<file path="src/rtl/mod_counter_bcd_pkg.sv">
// -----------------------------------------------------------------------------
// mod_counter_bcd_pkg
//   Shared constants and types for the clock-digit counter family.
//   - Standard moduli for seconds, minutes and hours (24 h and 12 h).
//   - Default auto-repeat timing for a 50 MHz clock (used when the
//     HOLD_REPEAT_EN macro is defined in the counter).
//   - act_e: the single action a counter performs in a given cycle.
// -----------------------------------------------------------------------------
package mod_counter_bcd_pkg;

    localparam int MOD_SEC    = 60;
    localparam int MOD_MIN    = 60;
    localparam int MOD_HOUR   = 24;
    localparam int MOD_HOUR12 = 12;

    // 0.5 s before auto-repeat starts, then 5 steps per second at 50 MHz.
    localparam int DEF_REPEAT_DELAY  = 25_000_000;
    localparam int DEF_REPEAT_PERIOD = 10_000_000;

    // Width of the binary input of the BCD splitter (covers 0..99).
    localparam int BCD_BIN_W = 7;

    typedef enum logic [1:0] {
        ACT_NONE,
        ACT_ADJ_UP,
        ACT_ADJ_DN,
        ACT_TICK
    } act_e;

endpackage

</file>
<file path="src/rtl/mod_counter_bcd_bin2bcd2.sv">
// -----------------------------------------------------------------------------
// bin2bcd2
//   Combinational split of a binary value 0..99 into two BCD digits.
//   Ports:
//     bin_i   in  7  binary value (0..99)
//     tens_o  out 4  bin_i / 10
//     ones_o  out 4  bin_i % 10
// -----------------------------------------------------------------------------
module bin2bcd2
    import mod_counter_bcd_pkg::*;
(
    input  logic [BCD_BIN_W-1:0] bin_i,
    output logic [3:0]           tens_o,
    output logic [3:0]           ones_o
);

    // Division by a constant; both quotient and remainder fit in 4 bits
    // for the legal input range.
    assign tens_o = 4'(bin_i / 7'd10);
    assign ones_o = 4'(bin_i % 7'd10);

endmodule

</file>
<file path="src/rtl/mod_counter_bcd.sv">
// -----------------------------------------------------------------------------
// mod_counter_bcd
//   Modulo-MODULUS clock digit (seconds / minutes / hours) with manual adjust.
//   Advances on a rising edge of the lower stage's carry level, can be stepped
//   up or down with a debounced button, and emits a one-cycle carry pulse when
//   a tick wraps MODULUS-1 -> 0. Adjust wraps never produce a carry.
//
//   Optional feature, macro HOLD_REPEAT_EN:
//     defined   - holding the button auto-repeats the adjust after REPEAT_DELAY
//                 cycles, then every REPEAT_PERIOD cycles until release.
//     undefined - exactly one adjust per press; REPEAT_* are only range-checked.
//
//   Ports:
//     clk50     in  1   system clock
//     reset     in  1   synchronous reset, active-low
//     tick_in   in  1   carry level from lower stage; rising edge = +1
//     hold      in  1   1: tick edges are dropped (adjust still works)
//     btn_n     in  1   adjust button, active-low, debounced
//     dir_up    in  1   1: adjust +1, 0: adjust -1
//     count     out CW  binary count, CW = $clog2(MODULUS)
//     bcd_tens  out 4   count / 10
//     bcd_ones  out 4   count % 10
//     carry_out out 1   registered one-cycle pulse on tick wrap
// -----------------------------------------------------------------------------
module mod_counter_bcd
    import mod_counter_bcd_pkg::*;
#(
    parameter int MODULUS       = MOD_HOUR,
    parameter int RESET_VALUE   = 0,
    parameter int REPEAT_DELAY  = DEF_REPEAT_DELAY,
    parameter int REPEAT_PERIOD = DEF_REPEAT_PERIOD,
    localparam int CW           = (MODULUS > 2) ? $clog2(MODULUS) : 1
)
(
    input  logic          clk50,
    input  logic          reset,
    input  logic          tick_in,
    input  logic          hold,
    input  logic          btn_n,
    input  logic          dir_up,
    output logic [CW-1:0] count,
    output logic [3:0]    bcd_tens,
    output logic [3:0]    bcd_ones,
    output logic          carry_out
);

    localparam logic [CW-1:0] MAX_C = CW'(MODULUS - 1);
    localparam logic [CW-1:0] RST_C = CW'(RESET_VALUE);

    if (MODULUS < 2 || MODULUS > 100 || RESET_VALUE < 0 || RESET_VALUE >= MODULUS ||
        REPEAT_PERIOD < 1 || REPEAT_DELAY < REPEAT_PERIOD - 1) begin : g_bad_params
        $error("mod_counter_bcd: illegal parameter combination");
    end

    logic [CW-1:0] count_q, count_d;
    logic          carry_q, carry_d;
    logic          tick_prev_q;
    logic          btn_prev_q;
    logic          tick_pend_q, tick_pend_d;
    logic          tick_edge, btn_edge, rep_fire;
    act_e          act;

    assign tick_edge = tick_in & ~tick_prev_q & ~hold;
    assign btn_edge  = ~btn_n & btn_prev_q;

`ifdef HOLD_REPEAT_EN
    localparam int RW = (REPEAT_DELAY > 0) ? $clog2(REPEAT_DELAY + 1) : 1;
    localparam logic [RW-1:0] REP_AT     = RW'(REPEAT_DELAY);
    // Reloading to DELAY-PERIOD+1 makes the next match exactly PERIOD cycles later.
    localparam logic [RW-1:0] REP_RELOAD = RW'(REPEAT_DELAY - REPEAT_PERIOD + 1);

    logic [RW-1:0] rep_q, rep_d;

    // rep_q holds the number of cycles since the press edge (0 on the edge cycle).
    always_comb begin
        rep_fire = 1'b0;
        rep_d    = rep_q;
        if (btn_n) begin
            rep_d = '0;
        end else if (rep_q == REP_AT) begin
            rep_fire = 1'b1;
            rep_d    = REP_RELOAD;
        end else begin
            rep_d = rep_q + RW'(1);
        end
    end

    always_ff @(posedge clk50) begin
        if (!reset) begin
            rep_q <= '0;
        end else begin
            rep_q <= rep_d;
        end
    end
`else
    assign rep_fire = 1'b0;
`endif

    // Button (edge or repeat) outranks the tick; a tick seen alongside an
    // adjust is parked in tick_pend and served on the following cycle.
    always_comb begin
        act = ACT_NONE;
        if (btn_edge || rep_fire) begin
            act = dir_up ? ACT_ADJ_UP : ACT_ADJ_DN;
        end else if (tick_edge || tick_pend_q) begin
            act = ACT_TICK;
        end
    end

    always_comb begin
        count_d     = count_q;
        carry_d     = 1'b0;
        tick_pend_d = tick_pend_q;
        case (act)
            ACT_ADJ_UP: begin
                count_d     = (count_q >= MAX_C) ? '0 : count_q + CW'(1);
                tick_pend_d = tick_edge | tick_pend_q;
            end
            ACT_ADJ_DN: begin
                // An out-of-range value also steps down to the top of the range.
                count_d     = (count_q == '0 || count_q > MAX_C) ? MAX_C : count_q - CW'(1);
                tick_pend_d = tick_edge | tick_pend_q;
            end
            ACT_TICK: begin
                if (count_q >= MAX_C) begin
                    count_d = '0;
                    carry_d = 1'b1;
                end else begin
                    count_d = count_q + CW'(1);
                end
                tick_pend_d = 1'b0;
            end
            default: begin
                count_d = count_q;
            end
        endcase
    end

    always_ff @(posedge clk50) begin
        if (!reset) begin
            count_q     <= RST_C;
            carry_q     <= 1'b0;
            tick_prev_q <= 1'b0;
            btn_prev_q  <= 1'b1;
            tick_pend_q <= 1'b0;
        end else begin
            count_q     <= count_d;
            carry_q     <= carry_d;
            tick_prev_q <= tick_in;
            btn_prev_q  <= btn_n;
            tick_pend_q <= tick_pend_d;
        end
    end

    assign count     = count_q;
    assign carry_out = carry_q;

    bin2bcd2 u_bcd (
        .bin_i  (BCD_BIN_W'(count_q)),
        .tens_o (bcd_tens),
        .ones_o (bcd_ones)
    );

endmodule
</file>
<file path="config.mk">
export PLATFORM = ihp-sg13g2
export DESIGN_NAME = mod_counter_bcd
export DESIGN_NICKNAME = d
export VERILOG_FILES = /design/src/rtl/mod_counter_bcd_pkg.sv /design/src/rtl/mod_counter_bcd_bin2bcd2.sv /design/src/rtl/mod_counter_bcd.sv
export SDC_FILE = /design/constraint.sdc
export NUM_CORES = 1
export LEC_CHECK = 0
export CAP_MARGIN = 30
export CORE_MARGIN = 18
export CORE_UTILIZATION = 30
export DETAILED_ROUTE_END_ITERATION = 6
export DONT_BUFFER_PORTS = 1
export PLACE_DENSITY_LB_ADDON = 0.1
export SLEW_MARGIN = 20
export SYNTH_ARGS = -nofsm -noshare
export SYNTH_HDL_FRONTEND = slang
export SYNTH_SLANG_ARGS = --single-unit
export TNS_END_PERCENT = 20
</file>
<file path="constraint.sdc">
create_clock -name clk50 -period 1.28 [get_ports clk50]
set_clock_uncertainty 0.2 [all_clocks]
set_input_delay 0.32 -clock clk50 [delete_from_list [all_inputs] [get_ports clk50]]
set_output_delay 0.32 -clock clk50 [all_outputs]
set_load 0.01 [all_outputs]
</file>
==> metrics.cfg, run 1 <==
[critical_path]
endpoint_kind = output port
r2r_cells = 7
rr_endpoint = count[3]
path_class = reg -> out
cp_max_fo = 6
rrSetupSlack_ns = 0.05
critical_path_arrival_ns = 0.80
rr_startpoint = count[1]
startpoint = count[2]
worstSetupStartpointType = flip-flop
crit_end = bcd_ones[1]
crit_required_ns = 0.76

[die]
nWellTaps = 0
initial_core_util_pct = 31.7
fp-row-count = 16
die_h_um = 99.6
fp.dieW_um = 99.6
dieArea_um2 = 9920
io_pins = 20
core_area_um2 = 3830

[timing]
setup_ws_ns = -0.0363
period_minus_slack_ns = 1.32
tightest_slew_ns = 0.194
fin_setup_tns_ns = -0.0740
drv_slew = 0
finalHoldViolations = 0
clock.fmax_ghz = 0.760
drv_fanout = 0
rsz0062_at_grt = true
setup_viol = 3
relSlewSlack_pct = 92.3
fin_crit_sh_pct = 103

[global_route]
grt_usage_pct = 4.37
grt_max_degree = 9
antenna_found_initial = 0
grt_pass1_wl_um = 4680
overflow = 0
grt_pass1_vias = 754

[detailed_routing]
firstDrtPassIters = 5
wl_um = 2710
vias = 698
wl_metal4_um = 12
wl_per_cell_um = 22.8
viasPerCell = 5.87
ant_nets = 0
highest_layer = Metal5
drcViolationCount = 0
route.layer.metal2.wl_um = 1340
initialDrtViolationCount = 44
route.metal3.wl_um = 1350

[logic_synthesis]
synth-simple-area-share_pct = 31.7
synth_mux_area_share_pct = 0
syn_avg_cell_area_um2 = 13.1
ys_seq_area_share_pct = 36.3
ys_seq_elements = 9
synth.cell_area_um2 = 1210
synthCells = 93
synth.distinct_cells = 28
ys_warn_count = 1
synthFlopType = dfrbpq_1
synthXorXnorAreaFrac_pct = 1.20
synth_compound_area_share_pct = 21.1
synth_comb_area_leader = simple AND/OR/NAND/NOR gates

[pwr]
vdd_drop_max_mv = 2.07
leakage_uw = 0.149
power.density_nw_per_um2 = 488

[flow_run]
drv_cap = 0

[clock_network]
clk_latency_ns = 0.17
clock_path_buffers = 2
cts_tree = built
cts.sinks = 9
root_buffer = buf_2
htreeDepth = 1
cts_buffers = 3
clk_pin_slew_ns = 0.07

[cells_and_area]
area.growth.synth_to_final_pct = 21.1
drive_above_1_share_pct = 20.2
layout_commonest_cell = buf_1
n_antenna_cell = 0
fin_nets = 126
layout_common_cells = buf_1, o21ai_1, a21oi_1, tiehi
design_area_um2 = 1470

[place]
port_buffers = 0
gp_congestion = 0.472
hpwl_um = 2100
postPlaceCellArea_um2 = 1360

[hold_path]
min_path_cells = 1
hold_class = in -> reg

[run_status]
status = finished, violations left
violations = negative setup slack

==> per-stage QoR <==
stage | utilization (%) | cells | hold slack, ns | worst slack, ns | total power (uW)
after floorplan | - | 102 | 0.0879 | 0.0195 | 534
after global placement | 35.4 | 112 | 0.129 | 0.0144 | 580
after detailed placement | 35.4 | 112 | 0.118 | 0.0243 | 581
after CTS | 37.8 | 119 | 0.00985 | -0.0575 | 721
after global routing | 38.4 | 119 | 0.00781 | -0.141 | 759
final | 38.4 | 119 | 0.0102 | -0.0363 | 718
==> synth_stat cells (2+ instances only) <==
cell | n | share of area [%]
a21oi_1 | 11 | 8.2
dfrbpq_1 | 9 | 36
o21ai_1 | 9 | 6.7
nor3_1 | 8 | 6.0
inv_1 | 6 | 2.7
buf_1 | 5 | 3.0
nand2_1 | 5 | 3.0
nand3_1 | 5 | 3.7
nor2_1 | 5 | 3.0
a22oi_1 | 3 | 2.7
and2_1 | 3 | 2.2
buf_2 | 3 | 2.2
a221oi_1 | 2 | 2.4
nand2b_1 | 2 | 1.5
nor2_2 | 2 | 1.8
nor2b_1 | 2 | 1.5
or4_1 | 2 | 2.4
==> flip-flops by register name, summed over array words and instances (netlist names) <==
signal / count
count: 5
btn_prev_q: 1
carry_out: 1
tick_pend_q: 1
tick_prev_q: 1
==> where the power goes <==
group	switching, uW	internal [uW]	total [uW]
Clock	71.8	49.2	121
Sequential	18.9	403	422
Combinational	101	74.1	175
Total	191	526	718
==> worst max-delay path: stages, from the launching register on <==
cell	delay, ns
dfrbpq_2	0.23
nor2_2	0.07
o21ai_1	0.07
a22oi_1	0.11
xnor2_1	0.15
==> kinds of logic (layout without fill, tap and decap cells) <==
| logic type | after synthesis | count (layout) |
|---|---|---|
| simple gates | 40 | 40 |
| compound gates | 26 | 26 |
| xor+xnor | 1 | 1 |
| buf+inv | 15 | 32 |
| flops | 9 | 9 |
| other cells | 2 | 11 |
==> worst min path at each step <==
stage                             end  slack [ns]         from
after floorplan           tick_pend_q        0.09   btn_prev_q
after global placement    tick_pend_q        0.13  tick_pend_q
after detailed placement  tick_pend_q        0.12  tick_pend_q
after CTS                  btn_prev_q        0.01        reset
after global routing       btn_prev_q       0.008        reset
final                      btn_prev_q        0.01        reset
==> cell type report <==
class,instances,area (um2)
clock inverters,1,5.44
inverters,7,43.5
clock buffers,3,27.2
fillers,275,2360
multi-input cells,67,684
flip-flops and latches,9,448
tie cells,11,79.8
repair buffers,21,181
==> metal layers <==
metal	up-vias	GRT usage, %
Metal1	371	-
Metal2	317	10.7
Metal3	8	7.21
Metal4	2	0
Metal5	-	0
==> timing repair <==
action / 4_1_cts / 5_1_grt
gates resized for setup: 11 / 4
endpoints found under the hold margin: 0 / 0
pin swaps: 5 / 2
hold buffers: 0 / 0
setup buffers: 3 / 0
setup endpoints to repair: 6 / 8
Note: power is estimated with default switching activity, not from simulation.
==> inputs of run 2 (changes only) <==
- ABC_AREA: unset -> 1
==> run 2 against run 1 <==
The flow still finishes with violations (negative setup slack). Sequential cell count is the same. Core utilization is 1.3 points lower. Largest cell class unchanged. Worst hold slack improved by 0.014 ns. Sequential power decreased by 1%.
==> metrics.cfg, run 2 <==
[logic_synthesis]
yosysMostFrequentCell = nand2_1
synthFlopType = dfrbpq_1
ys_warn_count = 1
netlist.top_cell.by_area = dfrbpq_1
synthCells = 96
synth.cell_area_um2 = 1210
synth.distinct_cells = 21
synth_commonest_cells = nand2_1, o21ai_1, dfrbpq_1, nand2_2, a21oi_1
yosysTopAreaCellShare_pct = 36.5
ys_seq_elements = 9
syn_avg_cell_area_um2 = 12.6
ys_seq_area_share_pct = 36.5
synthTopCellsByArea = dfrbpq_1, nand2_1, nand2_2

[hold_path]
hold_class = in -> reg
holdCritStartpoint = reset

[critical_path]
critical_path_arrival_ns = 0.85
crit_end = bcd_ones[2]
cp_max_fo = 6
r2r_cells = 8
rr_endpoint = count[4]
cp_cell_sequence = nand2_2, nand2_2, nand2_2, nand2_2, nand2_2, nand2_2, nand2_2, nand2b_1, o21ai_1
cpMostUsedCell = nand2_2
endpoint_kind = output port
path_class = reg -> out
startpoint = count[4]
crit_required_ns = 0.76
rrSetupSlack_ns = 0.10
slowest_stage = dfrbpq_2
slowest_delay_ns = 0.23
worstSetupStartpointType = flip-flop
rr_startpoint = count[2]

[detailed_routing]
firstDrtPassIters = 3
drcViolationCount = 0
wl_per_cell_um = 18.8
viasPerCell = 4.98
route.metal3.wl_um = 1060
initialDrtViolationCount = 28
vias = 613
route.layer.metal2.wl_um = 1220
wl_um = 2320
ant_nets = 0
wl_metal4_um = 37

[clock_network]
cts_tree = built
htreeDepth = 1
clk_pin_slew_ns = 0.06
cts_buffers = 3
cts.sinks = 9
root_buffer = buf_2
holdBufCountCts = 0
clk_latency_ns = 0.16
clock_path_buffers = 2

[cells_and_area]
drive_above_1_share_pct = 22.0
n_antenna_cell = 0
area.growth.synth_to_final_pct = 16.8
layout_common_cells = buf_1, nand2_1, nand2_2
layout_commonest_cell = buf_1
largest_register_ffs = 5
final_util_pct = 37.1
fin_nets = 130
final_cell_count_no_fill = 123

[place]
place_inst = 113
port_buffers = 0
hpwl_um = 1830
gp_congestion = 0.481

[timing]
drv_slew = 0
setup_ws_ns = -0.0939
drv_fanout = 0
tightest_slew_ns = 0.242
fin_crit_sh_pct = 107
setup_viol = 4
clock.fmax_ghz = 0.728
finalHoldViolations = 0
period_minus_slack_ns = 1.37
relSlewSlack_pct = 90.3
rsz0062_at_grt = true

[global_route]
antenna_found_initial = 0
grt_max_degree = 10
overflow = 0
grt_pass1_wl_um = 3780
grt_pass1_vias = 628
grt_usage_pct = 3.66

[die]
fp.dieW_um = 99.4
fp-row-count = 16
dieArea_um2 = 9880
die_h_um = 99.4
io_pins = 20
initial_core_util_pct = 31.7
nWellTaps = 0
core_area_um2 = 3800

[pwr]
vdd_drop_max_mv = 5.01
p_total_uw = 705
power.density_nw_per_um2 = 500
leakage_uw = 0.148

[run_status]
status = finished, violations left
violations = negative setup slack

[flow_run]
drv_cap = 0

[run 2: cell types whose count changed after synthesis, sizes merged, moves of 2 or more]
| cell | delta |
|---|---|
| a21oi | -3 |
| a221oi | -2 |
| a22oi | -3 |
| and2 | -3 |
| buf | -3 |
| inv | +4 |
| nand2 | +20 |
| nand2b | -2 |
| nor2 | +3 |
| nor3 | -6 |
| or4 | -2 |
[run 2: critical path: cells and delay by family (launching register included)]
| family | cells | cell delay (ns) |
|---|---|---|
| AND/OR/NAND/NOR | 8 | 0.38 |
| flip-flops | 1 | 0.23 |
| AO/OA/AOI/OAI | 1 | 0.09 |
[run 2: final cells by class]
cell class	count	area [um2]
Inverter	11	70.8
Fill cell	280	2390
Clock buffer	3	27.2
Timing Repair Buffer	19	140
Clock inverter	1	5.44
Sequential cell	9	446
Multi-Input combinational cell	69	640
Tie cell	11	79.8
[run 2: what timing repair did]
item / CTS / global route
pin swaps: 1 / 1
setup buffers: 5 / 1
endpoints found under the setup margin: 4 / 6
gates resized for setup: 5 / 0
[run 2: cell families after synthesis]
group	Yosys count	synth area share [%]
AO/OA/AOI/OAI	19	14.6
XOR/XNOR	2	2.41
buffers and inverters	16	10.2
flip-flops	9	36.5
other	2	1.20
AND/OR/NAND/NOR	48	35.0
[run 2: worst min-delay path by stage]
stage	endpoint	slack [ns]	cells past startpoint
after floorplan	tick_pend_q	0.09	2
after detailed placement	tick_pend_q	0.11	2
after CTS	btn_prev_q	0.02	1
after global routing	btn_prev_q	0.0007	1
final	btn_prev_q	0.02	1
after global placement	tick_pend_q	0.10	2
[run 2: metal layers]
metal / global-route usage (%) / vias up / part of all wire [%]
Metal1: - / 355 / -
Metal2: 9.64 / 254 / 53
Metal3: 5.53 / 4 / 46
Metal4: 0 / 0 / 1.6
Metal5: 0 / - / 0
[run 2: power breakdown]
part           total, uW  internal, uW  switching [uW]
Sequential           416           403            12.8
Clock                112          48.9            62.6
Combinational        177          64.5             113
Total                705           517             188
[run 2: metrics by stage]
stage | hold WS (ns) | setup TNS (ns) | setup slack [ns] | cell area (um2)
6_report | 0.0244 | -0.242 | -0.0939 | 1410
5_1_grt | 0.000695 | -0.612 | -0.190 | 1410
4_1_cts | 0.0163 | -0.288 | -0.118 | 1400
3_5_place_dp | 0.106 | 0 | 0.0189 | 1320
3_3_place_gp | 0.100 | 0 | 0.0651 | 1320
2_1_floorplan | 0.0850 | 0 | 0.00145 | 1270
